File: src/rtl/c17_pipe_array.sv
// Three-stage pipelined array of ISCAS c17 circuits, one NAND level per stage.
// Optional accepted-result counter on out_count when C17_PIPE_CNT_EN is defined.
module c17_pipe_array #(
  parameter int LANES = 4,
  parameter int CNT_W = 16
) (
  input  logic             clk,
  input  logic             rst_n,
  input  logic [LANES-1:0] in_n1,
  input  logic [LANES-1:0] in_n2,
  input  logic [LANES-1:0] in_n3,
  input  logic [LANES-1:0] in_n6,
  input  logic [LANES-1:0] in_n7,
  input  logic             in_valid,
  output logic             in_ready,
  output logic [LANES-1:0] out_n22,
  output logic [LANES-1:0] out_n23,
  output logic             out_valid,
  input  logic             out_ready
`ifdef C17_PIPE_CNT_EN
  ,
  output logic [CNT_W-1:0] out_count
`endif
);

  typedef struct packed {
    logic [LANES-1:0] n10;
    logic [LANES-1:0] n11;
    logic [LANES-1:0] n2;
    logic [LANES-1:0] n7;
  } s1_t;

  typedef struct packed {
    logic [LANES-1:0] n10;
    logic [LANES-1:0] n16;
    logic [LANES-1:0] n19;
  } s2_t;

  logic v1, v2, v3;
  s1_t  s1_q, s1_d;
  s2_t  s2_q, s2_d;
  logic [LANES-1:0] n22_d, n23_d;
  logic adv1, adv2, adv3, acc;

  // A stage moves on when its successor is empty or moving itself
  assign adv3     = v3 && out_ready;
  assign adv2     = v2 && (!v3 || adv3);
  assign adv1     = v1 && (!v2 || adv2);
  assign in_ready = !v1 || adv1;
  assign acc      = in_valid && in_ready;

  always_comb begin
    s1_d.n10 = ~(in_n1 & in_n3);
    s1_d.n11 = ~(in_n3 & in_n6);
    s1_d.n2  = in_n2;
    s1_d.n7  = in_n7;
    s2_d.n10 = s1_q.n10;
    s2_d.n16 = ~(s1_q.n2 & s1_q.n11);
    s2_d.n19 = ~(s1_q.n11 & s1_q.n7);
    n22_d    = ~(s2_q.n10 & s2_q.n16);
    n23_d    = ~(s2_q.n16 & s2_q.n19);
  end

  always_ff @(posedge clk) begin
    if (!rst_n) begin
      v1 <= 1'b0;
      v2 <= 1'b0;
      v3 <= 1'b0;
    end else begin
      if (acc)       v1 <= 1'b1;
      else if (adv1) v1 <= 1'b0;
      if (adv1)      v2 <= 1'b1;
      else if (adv2) v2 <= 1'b0;
      if (adv2)      v3 <= 1'b1;
      else if (adv3) v3 <= 1'b0;
    end
  end

  always_ff @(posedge clk) begin
    if (!rst_n) begin
      s1_q    <= '0;
      s2_q    <= '0;
      out_n22 <= '0;
      out_n23 <= '0;
    end else begin
      if (acc)  s1_q <= s1_d;
      if (adv1) s2_q <= s2_d;
      if (adv2) begin
        out_n22 <= n22_d;
        out_n23 <= n23_d;
      end
    end
  end

  assign out_valid = v3;

`ifdef C17_PIPE_CNT_EN
  always_ff @(posedge clk) begin
    if (!rst_n)
      out_count <= '0;
    else if (adv3 && (out_count != {CNT_W{1'b1}}))
      out_count <= out_count + 1'b1;
  end
`else
  logic [CNT_W-1:0] unused_cnt_w;
  assign unused_cnt_w = '0;
`endif

endmodule

File: config.mk
export PLATFORM = ihp-sg13g2
export DESIGN_NAME = c17_pipe_array
export DESIGN_NICKNAME = d
export VERILOG_FILES = /design/src/rtl/c17_pipe_array.sv
export SDC_FILE = /design/constraint.sdc
export NUM_CORES = 1
export LEC_CHECK = 0
export BUFFER_PORTS_ARGS = -buffer_cell sg13g2_buf_2
export CAP_MARGIN = 20
export CORE_AREA = 22 22 99 102
export DETAILED_ROUTE_END_ITERATION = 16
export DIE_AREA = 0 0 121 124
export PLACE_DENSITY = 0.85
export SETUP_SLACK_MARGIN = 0.3
export SYNTH_ARGS = -nofsm -noshare
export SYNTH_HDL_FRONTEND = slang
export SYNTH_SLANG_ARGS = --single-unit
File: constraint.sdc
create_clock -name clk -period 2.3 [get_ports clk]
set_input_delay 0.345 -clock clk [delete_from_list [all_inputs] [get_ports clk]]
set_output_delay 0.345 -clock clk [all_outputs]
set_load 0.02 [all_outputs]
# == Word level (Yosys, flattened, before mapping) ==
# Cells that the tools add are included.
# totals
wordCells,43
reg_bits,39
input_bits,24
# op_classes
bitwise,12
mux,6
reduce_logical,13
# op_table
op,count
AND 4 bit,6
inverter 4 bit,6
two-way mux 1 bit,6
nonzero test 2 bit,3
logical AND 1 bit,4
logical NOT 1 bit,3
logical OR 1 bit,3

# == Longest topological paths before layout ==
# Gate-level depths: netlist (run 1).
# logic_depth
ltp_word,8
mapped_depth,6
mapped_depth_nobuf,3

# == Worst setup path after synthesis (run 1) ==
# OpenSTA, ideal clock, no wires.
# synth_path
path_type,input-to-output
start,input out_ready
end,output in_ready
stages,3
path_slack_ps,1163
arrival_time_ps,792
required_ps,1955
path_cell_list,nand3b_1 > buf_1 > or2_1
# synth_via
elab_chain_len,6
# synth_lines
item,line_no,source
start: declaration,19,input logic out_ready
logical AND 1 bit,46,assign adv3 = v3 && out_ready;
logical OR 1 bit,47,assign adv2 = v2 && (!v3 || adv3);
logical AND 1 bit,47,
logical OR 1 bit,48,assign adv1 = v1 && (!v2 || adv2);
logical AND 1 bit,48,
logical OR 1 bit,49,assign in_ready = !v1 || adv1;
end: declaration,15,"output logic in_ready,"
# Every way passes these cells.

# == Worst setup path after layout (run 1) ==
# layout_path
start,register v2
end,register s1_q[14] in the netlist's numbering
# layout_via
elab_chain_len,5
# layout_lines
item,line_no,source
start: declaration,39,"logic v1, v2, v3;"
start signal: assignment,67,v2 <= 1'b0;
start signal: assignment,72,if (adv1) v2 <= 1'b1;
start signal: assignment,73,else if (adv2) v2 <= 1'b0;
logical NOT 1 bit or logical AND 1 bit (tied branches),"48, 47",
logical OR 1 bit (*),48,
logical AND 1 bit (*),48,
logical OR 1 bit (*),49,
logical AND 1 bit (*),50,assign acc = in_valid && in_ready;
end signal: assignment,81,s1_q <= '0;
end signal: assignment,86,if (acc) s1_q <= s1_d;
end: declaration,40,"s1_t s1_q, s1_d;"
# Mark *: on every way between the ends. The rest lies on a longest branch, timed or not.
# A chain may end at the register's enable or synchronous reset.

==> impl_metrics.py, run 1 <==
metrics = {
    "critical_path": {
        "required_ns": 2.40,
        "path_class": "flop to flop",
        "path_buf_inv": 1,
        "cp-start-kind": "flop",
        "timing.rr.end": "s1_q[14]",
        "max_stage_delay_ns": 0.41,
        "worstPathCellList": "nand3b_1 > o21ai_1 > buf_1 > mux2_1",
        "critPathSlowestCell": "o21ai_1",
        "reg2reg_from": "v2",
        "critPathMaxFanout": 8,
        "rr_worst_depth": 4,
        "cp-end-kind": "flop",
        "crit_arrival_ns": 1.55,
        "reg2reg_slack_ns": 0.86,
        "crit_family": "compound AO/OA/AOI/OAI gates",
    },
    "pwr": {
        "p_seq_share_pct": 71.8,
        "power.leakage_nw": 127,
        "comb_power_share_pct": 7.3,
        "swShare_pct": 15.0,
        "intPower_w": 0.00116,
        "p_per_area_mw_per_mm2": 333,
        "switching_power_w": 0.000205,
        "peakVddDrop_uv": 3310,
        "clkPwrFrac_pct": 20.9,
    },
    "logic_synthesis": {
        "synthXorXnorAreaFrac_pct": 0,
        "syn-cell-area_sq_mm": 0.00340,
        "yosysTopAreaCellShare_pct": 56.2,
        "synth_top_area_cell": "dfrbpq_1",
        "synth_common_cells": "dfrbpq_1, and2_1, mux2_1",
        "synth-compound-area-share_pct": 7.47,
        "ys_warn_count": 1,
        "ys_seq_elements": 39,
        "synth_area_leaders": "dfrbpq_1, mux2_1, and2_1",
        "synthMostInstantiatedCell": "dfrbpq_1",
        "synth_ff_type": "dfrbpq_1",
        "synthMuxAreaShare_pct": 10.7,
        "synthCells": 179,
        "synth_simple_gate_area_share_pct": 20.4,
        "ys_seq_area_share_pct": 56.2,
        "synth_comb_area_leader": "simple AND/OR/NAND/NOR gates",
        "synth_cell_types": 19,
        "syn_area_per_cell_sq_um": 19.0,
    },
    "drt": {
        "drc_errors": 0,
        "first_iter_violations": 57,
        "ant_nets": 0,
        "wl_per_cell_um": 19.9,
        "drt_first_pass_iters": 4,
        "num_vias": 1304,
        "metal2_length_um": 2990,
        "via_per_inst": 4.96,
        "wl_metal4_um": 57,
        "routed_wl_um": 5220,
        "dr_wl_metal3_um": 2170,
    },
    "sta": {
        "drv_fanout": 0,
        "hold-worst-slack_ns": 0.292,
        "min_period_ns": 1.44,
        "slew_headroom_pct": 82.8,
        "rsz0062_at_grt": "false",
        "timing.fmax_mhz": 693,
        "finalSetupTns_ns": 0,
        "setup_viol": 0,
        "final.setup_skew_ns": 0.00165,
        "finalCritPeriodShare_pct": 62.7,
        "tightest_slew_ns": 0.432,
        "finalHoldViolCount": 0,
        "drv_slew": 0,
    },
    "floorplanning": {
        "initial_core_util_pct": 58.5,
        "nWellTaps": 0,
        "fp.dieW_um": 121,
        "core_area_sq_mm": 0.00581,
        "io_pins": 34,
        "dieArea_sq_mm": 0.0150,
        "rows": 20,
        "die_height_um": 124,
    },
    "job": {
        "maxCapViolations": 0,
    },
    "min_path": {
        "min_path_cells": 2,
        "min_to": "out_n23[1]",
        "min_path_type": "flop to flop",
        "min-delay-start": "out_n23[1]",
    },
    "global_route": {
        "groute.usage.overall_pct": 5.20,
        "grt_max_degree": 9,
        "grt_overflow": 0,
        "grt_pass1_wl_um": 8450,
        "antenna_found_initial": 0,
        "grt_pass1_vias": 1397,
    },
    "cells_and_area": {
        "diodes": 0,
        "multi_input_area_sq_mm": 0.00131,
        "drive_gt1_share_pct": 16.0,
        "layout.nets": 288,
        "fin_area_sq_mm": 0.00409,
        "area_delta_synth_final_pct": 20.2,
        "fillers": 286,
        "regArea_sq_mm": 0.00191,
    },
    "clock_network": {
        "cts_hold_buf": 0,
        "clk_path_buf_depth": 2,
        "clk_pin_slew_ns": 0.04,
        "cts.htree.levels": 3,
        "clock-root-buffer": "buf_4",
        "clock-sinks": 39,
        "cts_tree": "done",
        "cts_made_buffers": 9,
        "cts.repair.resized": 0,
        "insertion_delay_ns": 0.22,
        "postCtsSetupBuffers": 0,
    },
    "placement": {
        "place_area_sq_mm": 0.00395,
        "hpwlAfterDp_um": 4270,
        "io_buffer_count": 33,
        "place.gp.congestion": 0.512,
    },
    "status": {
        "outcome": "completed",
    },
}
## through the flow
stage	worst slack [ns]	power (W)	instances	utilization, %
final	0.857	0.00136	263	70.4
after global routing	0.748	0.00141	263	70.4
after CTS	0.832	0.00137	263	70.4
after global placement	0.674	0.00108	253	68.0
after detailed placement	0.643	0.00109	253	68.0
after floorplan	1.16	0.00106	217	-
## cell usage in the layout, fill, tap and decap left out, types with 5 or more instances in the layout
cell	n
buf_2	33
o21ai_1	10
mux2_1	20
buf_1	17
and4_1	8
tiehi	39
and2_1	29
inv_1	5
nand2_1	16
nor3_1	8
dfrbpq_1	39
nand4_1	8
a21oi_1	18
buf_4	9
## tightest hold or removal path, cell delays in order (launching register included)
cell and delay (ns):
dfrbpq_1 0.18, a21oi_1 0.04, nor3_1 0.04
## layout make-up
type	count	area share, %
Clock buffer	9	3.20
Clock inverter	1	0.133
Inverter	4	0.533
Multi-Input combinational cell	121	32.1
Sequential cell	39	46.8
Tie cell	39	6.93
Timing Repair Buffer	50	10.3
## per-layer routing
metal	vias up	global-route usage, %	share of wire, %
Metal1	778	-	-
Metal4	0	0	1.1
Metal5	-	0	0
Metal2	514	13.6	57
Metal3	12	7.85	42
## power by group through the flow
stage	sequential [W]	combinational [W]	clock (W)
2_1_floorplan	0.000988	0.0000672	0
3_3_place_gp	0.000987	0.0000968	0
3_5_place_dp	0.000988	0.0000994	0
4_1_cts	0.000978	0.0000996	0.000294
5_1_grt	0.000980	0.000112	0.000316
6_report	0.000978	0.0000998	0.000285
## how the worst max path moves through the flow
stage                    from       end  slack, ns  cells after the start
floorplan           out_ready  in_ready       1.16                      3
global placement    out_ready  s1_q[14]       0.67                      5
detailed placement  out_ready  s1_q[14]       0.64                      5
CTS                        v2  s1_q[14]       0.83                      4
global route               v2  s1_q[14]       0.75                      4
finish                     v2  s1_q[14]       0.86                      4
## logic make-up (layout without fill, tap and decap cells)
logic type | after synthesis | count (layout)
and+or+nand+nor | 73 | 73
AOI/OAI and AO/OA | 28 | 28
other | 1 | 39
buffers and inverters | 18 | 64
DFF | 39 | 39
muxes | 20 | 20
## state kept, by name (all words and copies together) (netlist names)
register / count
s1_q: 16
out_n22: 4
out_valid: 1
out_n23: 4
s2_q: 12
v2: 1
v1: 1
Note: power is estimated with default switching activity, not from simulation.
==> inputs of run 2 (changes only) <==
- CORE_AREA: 22 22 99 102 -> 22 22 102 105
- DIE_AREA: 0 0 121 124 -> 0 0 124 127
- PLACE_DENSITY: 0.85 -> 0.8
- clock period: 2.3 -> 1.4 ns (I/O delays scaled with it)
==> run 2 against run 1 <==
Effect of this change:
- clock power up 63%
- global-route usage about the same
- worst hold slack worse by 0.12 ns
- wire length up 3.7%
- via count up 5.1%
- register-to-register slack worse by 0.54 ns
- cell count up 6.1%
- total power up 65%
- combinational power up 78%
- critical endpoint is now in_ready
==> impl_metrics.py, run 2 (synthesis results as in run 1) <==
metrics = {
    "floorplanning": {
        "initial_core_util_pct": 53.7,
        "dieArea_sq_mm": 0.0157,
        "rows": 21,
        "fp.dieW_um": 124,
        "die_height_um": 127,
        "core_area_sq_mm": 0.00633,
        "nWellTaps": 0,
        "io_pins": 34,
    },
    "drt": {
        "via_per_inst": 4.91,
        "routed_wl_um": 5410,
        "drc_errors": 0,
        "drt_first_pass_iters": 4,
        "wl_per_cell_um": 19.4,
        "num_vias": 1370,
        "first_iter_violations": 46,
        "ant_nets": 0,
    },
    "sta": {
        "drv_fanout": 0,
        "finalCritPeriodShare_pct": 78.4,
        "final.setup_skew_ns": 0.00502,
        "min_period_ns": 1.10,
        "timing.fmax_mhz": 911,
        "setup_viol": 0,
        "finalSetupTns_ns": 0,
        "slew_headroom_pct": 93.5,
        "tightest_slew_ns": 0.163,
        "drv_slew": 0,
        "finalHoldViolCount": 0,
        "rsz0062_at_grt": "true",
    },
    "critical_path": {
        "required_ns": 1.19,
        "path_class": "flop to output port",
        "crit_arrival_ns": 0.89,
        "crit_family": "simple AND/OR/NAND/NOR gates",
        "rr_worst_depth": 7,
        "path_buf_inv": 2,
        "critPathMaxFanout": 4,
        "cp-start-kind": "flop",
        "cpMostUsedCell": "buf_2",
        "worstPathCellList": "nand3b_1 > buf_2 > or2_1 > buf_2",
        "cp-end-kind": "output port",
        "max_stage_delay_ns": 0.20,
        "critPathSlowestCell": "dfrbpq_2",
        "cp.depth": 4,
    },
    "clock_network": {
        "clk_path_buf_depth": 2,
        "cts_made_buffers": 9,
        "clock-sinks": 39,
        "cts_hold_buf": 0,
        "cts.htree.levels": 3,
        "insertion_delay_ns": 0.22,
        "clock-root-buffer": "buf_4",
        "cts_tree": "done",
        "clk_pin_slew_ns": 0.04,
    },
    "cells_and_area": {
        "regMostFlops": "s1_q",
        "mostFrequentLayoutCell": "tiehi",
        "layout.nets": 304,
        "area_delta_synth_final_pct": 25.1,
        "drive_gt1_share_pct": 17.9,
        "mostFrequentLayoutCells": "tiehi, dfrbpq_1, buf_2",
        "largest_reg_flops": 16,
        "utilization_pct": 67.2,
        "fin_area_sq_mm": 0.00425,
        "diodes": 0,
        "reg_top3": "s1_q: 16 flops, s2_q: 12 flops",
    },
    "global_route": {
        "groute.usage.overall_pct": 5.20,
        "grt_pass1_vias": 1486,
        "grt_max_degree": 9,
        "antenna_found_initial": 0,
        "grt_overflow": 0,
        "grt_pass1_wl_um": 8890,
    },
    "min_path": {
        "min_path_cells": 3,
        "min_path_type": "input port to flop",
    },
    "placement": {
        "hpwlAfterDp_um": 4280,
        "io_buffer_count": 33,
        "place.gp.congestion": 0.515,
        "place_area_sq_mm": 0.00402,
    },
    "pwr": {
        "peakVddDrop_uv": 4720,
        "p_per_area_mw_per_mm2": 529,
        "power.leakage_nw": 149,
    },
    "status": {
        "outcome": "completed",
    },
    "job": {
        "maxCapViolations": 0,
    },
}
==> run 2: cell count changes in the layout (fill, tap and decap cells not counted) <==
cell | previous run | this run
buf_1 | 17 | 27
buf_2 | 33 | 36
buf_8 | 0 | 2
dfrbpq_1 | 39 | 37
dfrbpq_2 | 0 | 2
buf_4 | 9 | 10
==> run 2: cell type report <==
cell class / count / area (sq um)
fill: 330 / 2070
tie: 39 / 283
clock buffer: 9 / 131
multi-input combinational: 121 / 1310
clock inverter: 1 / 5.44
sequential: 39 / 1910
inverter: 4 / 21.8
timing repair buffer: 66 / 584
==> run 2: repair_timing <==
action,4_1_cts,5_1_grt
cloned,0,0
setup buffers,4,4
pin swaps,2,1
endpoints found under the setup margin,13,17
resized for setup,2,6
==> run 2: power breakdown <==
part	total [W]	internal (W)	switching (W)
Clock	0.000465	0.000237	0.000228
Combinational	0.000178	0.0000910	0.0000873
Sequential	0.00161	0.00159	0.0000216
==> run 2: layer usage <==
metal   vias up  wire length, um  track usage (%)
Metal1      811                -                -
Metal2      550             3010             13.9
Metal3        7             2340             7.75
Metal4        2               35                0
Metal5        -               24                0
==> run 2: worst paths after layout <==
kind	startpoint	to	slack, ns
setup / recovery	out_valid	in_ready	0.30
hold / removal	in_valid	v1	0.17
setup reg to reg	out_valid	s1_q[9]	0.32
hold reg to reg	out_n23[1]	out_n23[1]	0.29
==> run 2: worst register-to-register path, stage delays in order (launching register included) <==
cell and delay [ns]:
dfrbpq_2 0.20, nand3b_1 0.14, buf_1 0.10, o21ai_1 0.10
buf_4 0.14, buf_1 0.08, buf_1 0.07, mux2_1 0.15
==> run 2: through the flow <==
stage / hold WS [ns] / total power (W) / worst slack [ns] / std cells
floorplan: 0.271 / 0.00173 / 0.425 / 217
global placement: 0.283 / 0.00178 / 0.218 / 260
detailed placement: 0.284 / 0.00179 / 0.165 / 261
CTS: 0.159 / 0.00226 / 0.306 / 275
global route: 0.167 / 0.00234 / 0.235 / 279
finish: 0.172 / 0.00225 / 0.302 / 279
==> inputs of run 3 (changes only) <==
- clock period: 1.4 -> 1.03 ns (I/O delays scaled with it)
==> run 3 against run 2 <==
Effect of this change:
- count of clock-buffer cells in the layout grew 6
- flip-flop and latch count unchanged
- combinational power rose by 58%
- worst setup slack worse by 0.27 ns
==> impl_metrics.py, run 3 (synthesis results as in run 1) <==
metrics = {
    "cells_and_area": {
        "largest_reg_flops": 16,
        "regMostFlops": "s1_q",
        "fillers": 290,
        "mostFrequentLayoutCell": "buf_2",
        "reg_top3": "s1_q: 16 flops, s2_q: 12 flops",
        "fin_cells": 283,
        "drive_gt1_share_pct": 25.1,
        "layout.nets": 302,
        "utilization_pct": 71.3,
        "area_delta_synth_final_pct": 32.6,
        "mostFrequentLayoutCells": "buf_2, tiehi, dfrbpq_1",
        "diodes": 0,
    },
    "floorplanning": {
        "nWellTaps": 0,
        "initial_core_util_pct": 53.7,
        "rows": 21,
        "fp.dieW_um": 124,
        "dieArea_sq_mm": 0.0157,
        "io_pins": 34,
        "die_height_um": 127,
        "core_area_sq_mm": 0.00633,
    },
    "critical_path": {
        "crit_arrival_ns": 0.84,
        "path_class": "flop to output port",
        "cp-end-kind": "output port",
        "cp-start-kind": "flop",
        "critPathMaxFanout": 2,
        "required_ns": 0.88,
    },
    "sta": {
        "rsz0062_at_grt": "true",
        "finalHoldViolCount": 0,
        "drv_slew": 0,
        "timing.fmax_mhz": 1000,
        "finalCritPeriodShare_pct": 97.0,
        "drv_fanout": 0,
        "finalSetupTns_ns": 0,
        "slew_headroom_pct": 92.6,
        "worst_slack_ns": 0.0311,
        "min_period_ns": 0.999,
        "tightest_slew_ns": 0.186,
        "hold-worst-slack_ns": 0.104,
        "final.setup_skew_ns": 0.00637,
        "setup_viol": 0,
    },
    "job": {
        "maxCapViolations": 0,
    },
    "drt": {
        "drc_errors": 0,
        "metal2_length_um": 3370,
        "drt_first_pass_iters": 4,
        "first_iter_violations": 46,
        "routed_wl_um": 5670,
        "dr_wl_metal3_um": 2210,
        "num_vias": 1413,
        "wl_metal4_um": 94,
        "wl_per_cell_um": 20.0,
        "via_per_inst": 4.99,
        "ant_nets": 0,
    },
    "pwr": {
        "peakVddDrop_uv": 7560,
        "p_per_area_mw_per_mm2": 708,
        "power.leakage_nw": 144,
    },
    "placement": {
        "place_inst": 258,
        "hpwlAfterDp_um": 4350,
        "place.gp.congestion": 0.505,
        "post-place-ws_ns": 0.00761,
        "io_buffer_count": 33,
    },
    "global_route": {
        "groute.usage.overall_pct": 5.37,
        "grt_pass1_vias": 1493,
        "grt_max_degree": 9,
        "grt_pass1_wl_um": 9070,
        "antenna_found_initial": 0,
        "grt_overflow": 0,
    },
    "clock_network": {
        "insertion_delay_ns": 0.23,
        "cts_hold_buf": 0,
        "clk_path_buf_depth": 2,
        "cts_tree": "done",
        "clk_pin_slew_ns": 0.04,
        "cts_made_buffers": 9,
        "clock-sinks": 39,
        "clock-root-buffer": "buf_4",
        "cts.htree.levels": 3,
    },
    "min_path": {
        "min_path_type": "input port to flop",
    },
    "status": {
        "outcome": "completed",
    },
}
==> run 3: routing by layer <==
metal | share of wire [%] | GRT usage (%) | vias to the layer above
Metal5 | 0 | 0 | -
Metal4 | 1.7 | 0 | 0
Metal3 | 39 | 7.79 | 21
Metal2 | 59 | 14.6 | 577
Metal1 | - | - | 815
==> run 3: final timing paths <==
check        startpoint  slack, ns  cells after the start    endpoint
max           out_valid       0.03                      4    in_ready
min            in_valid       0.10                      3          v1
max reg2reg   out_valid       0.08                      5    s1_q[13]
min reg2reg  out_n22[2]       0.28                      2  out_n22[2]
==> run 3: critical path, cell delays in order, from the launching register on <==
cell and delay [ns]:
dfrbpq_2 0.19, nand3b_1 0.12, buf_2 0.11, or2_1 0.12
buf_8 0.09
==> run 3: cell type report <==
class	instances	area (sq um)	area share, %
sequential	39	1910	42.4
multi-input combinational	121	1360	30.3
clock inverter	1	5.44	0.121
clock buffer	15	174	3.86
tie	39	283	6.28
timing repair buffer	64	746	16.5
inverter	4	21.8	0.483
==> run 3: power breakdown <==
group          switching [W]  internal, W
clock               0.000339     0.000388
combinational       0.000129     0.000152
sequential         0.0000297      0.00215
total               0.000497      0.00269
==> run 3: metrics by stage <==
step           area (sq um)  total power [W]
2_1_floorplan          3710          0.00236
3_3_place_gp           4040          0.00243
3_5_place_dp           4040          0.00244
4_1_cts                4410          0.00319
5_1_grt                4510          0.00330
6_report               4510          0.00319
==> run 3: what timing repair did <==
action | in CTS | in global routing
endpoints found under the setup margin | 38 | 42
resized for setup | 18 | 12
pin swaps | 7 | 8
setup buffers | 9 | 0
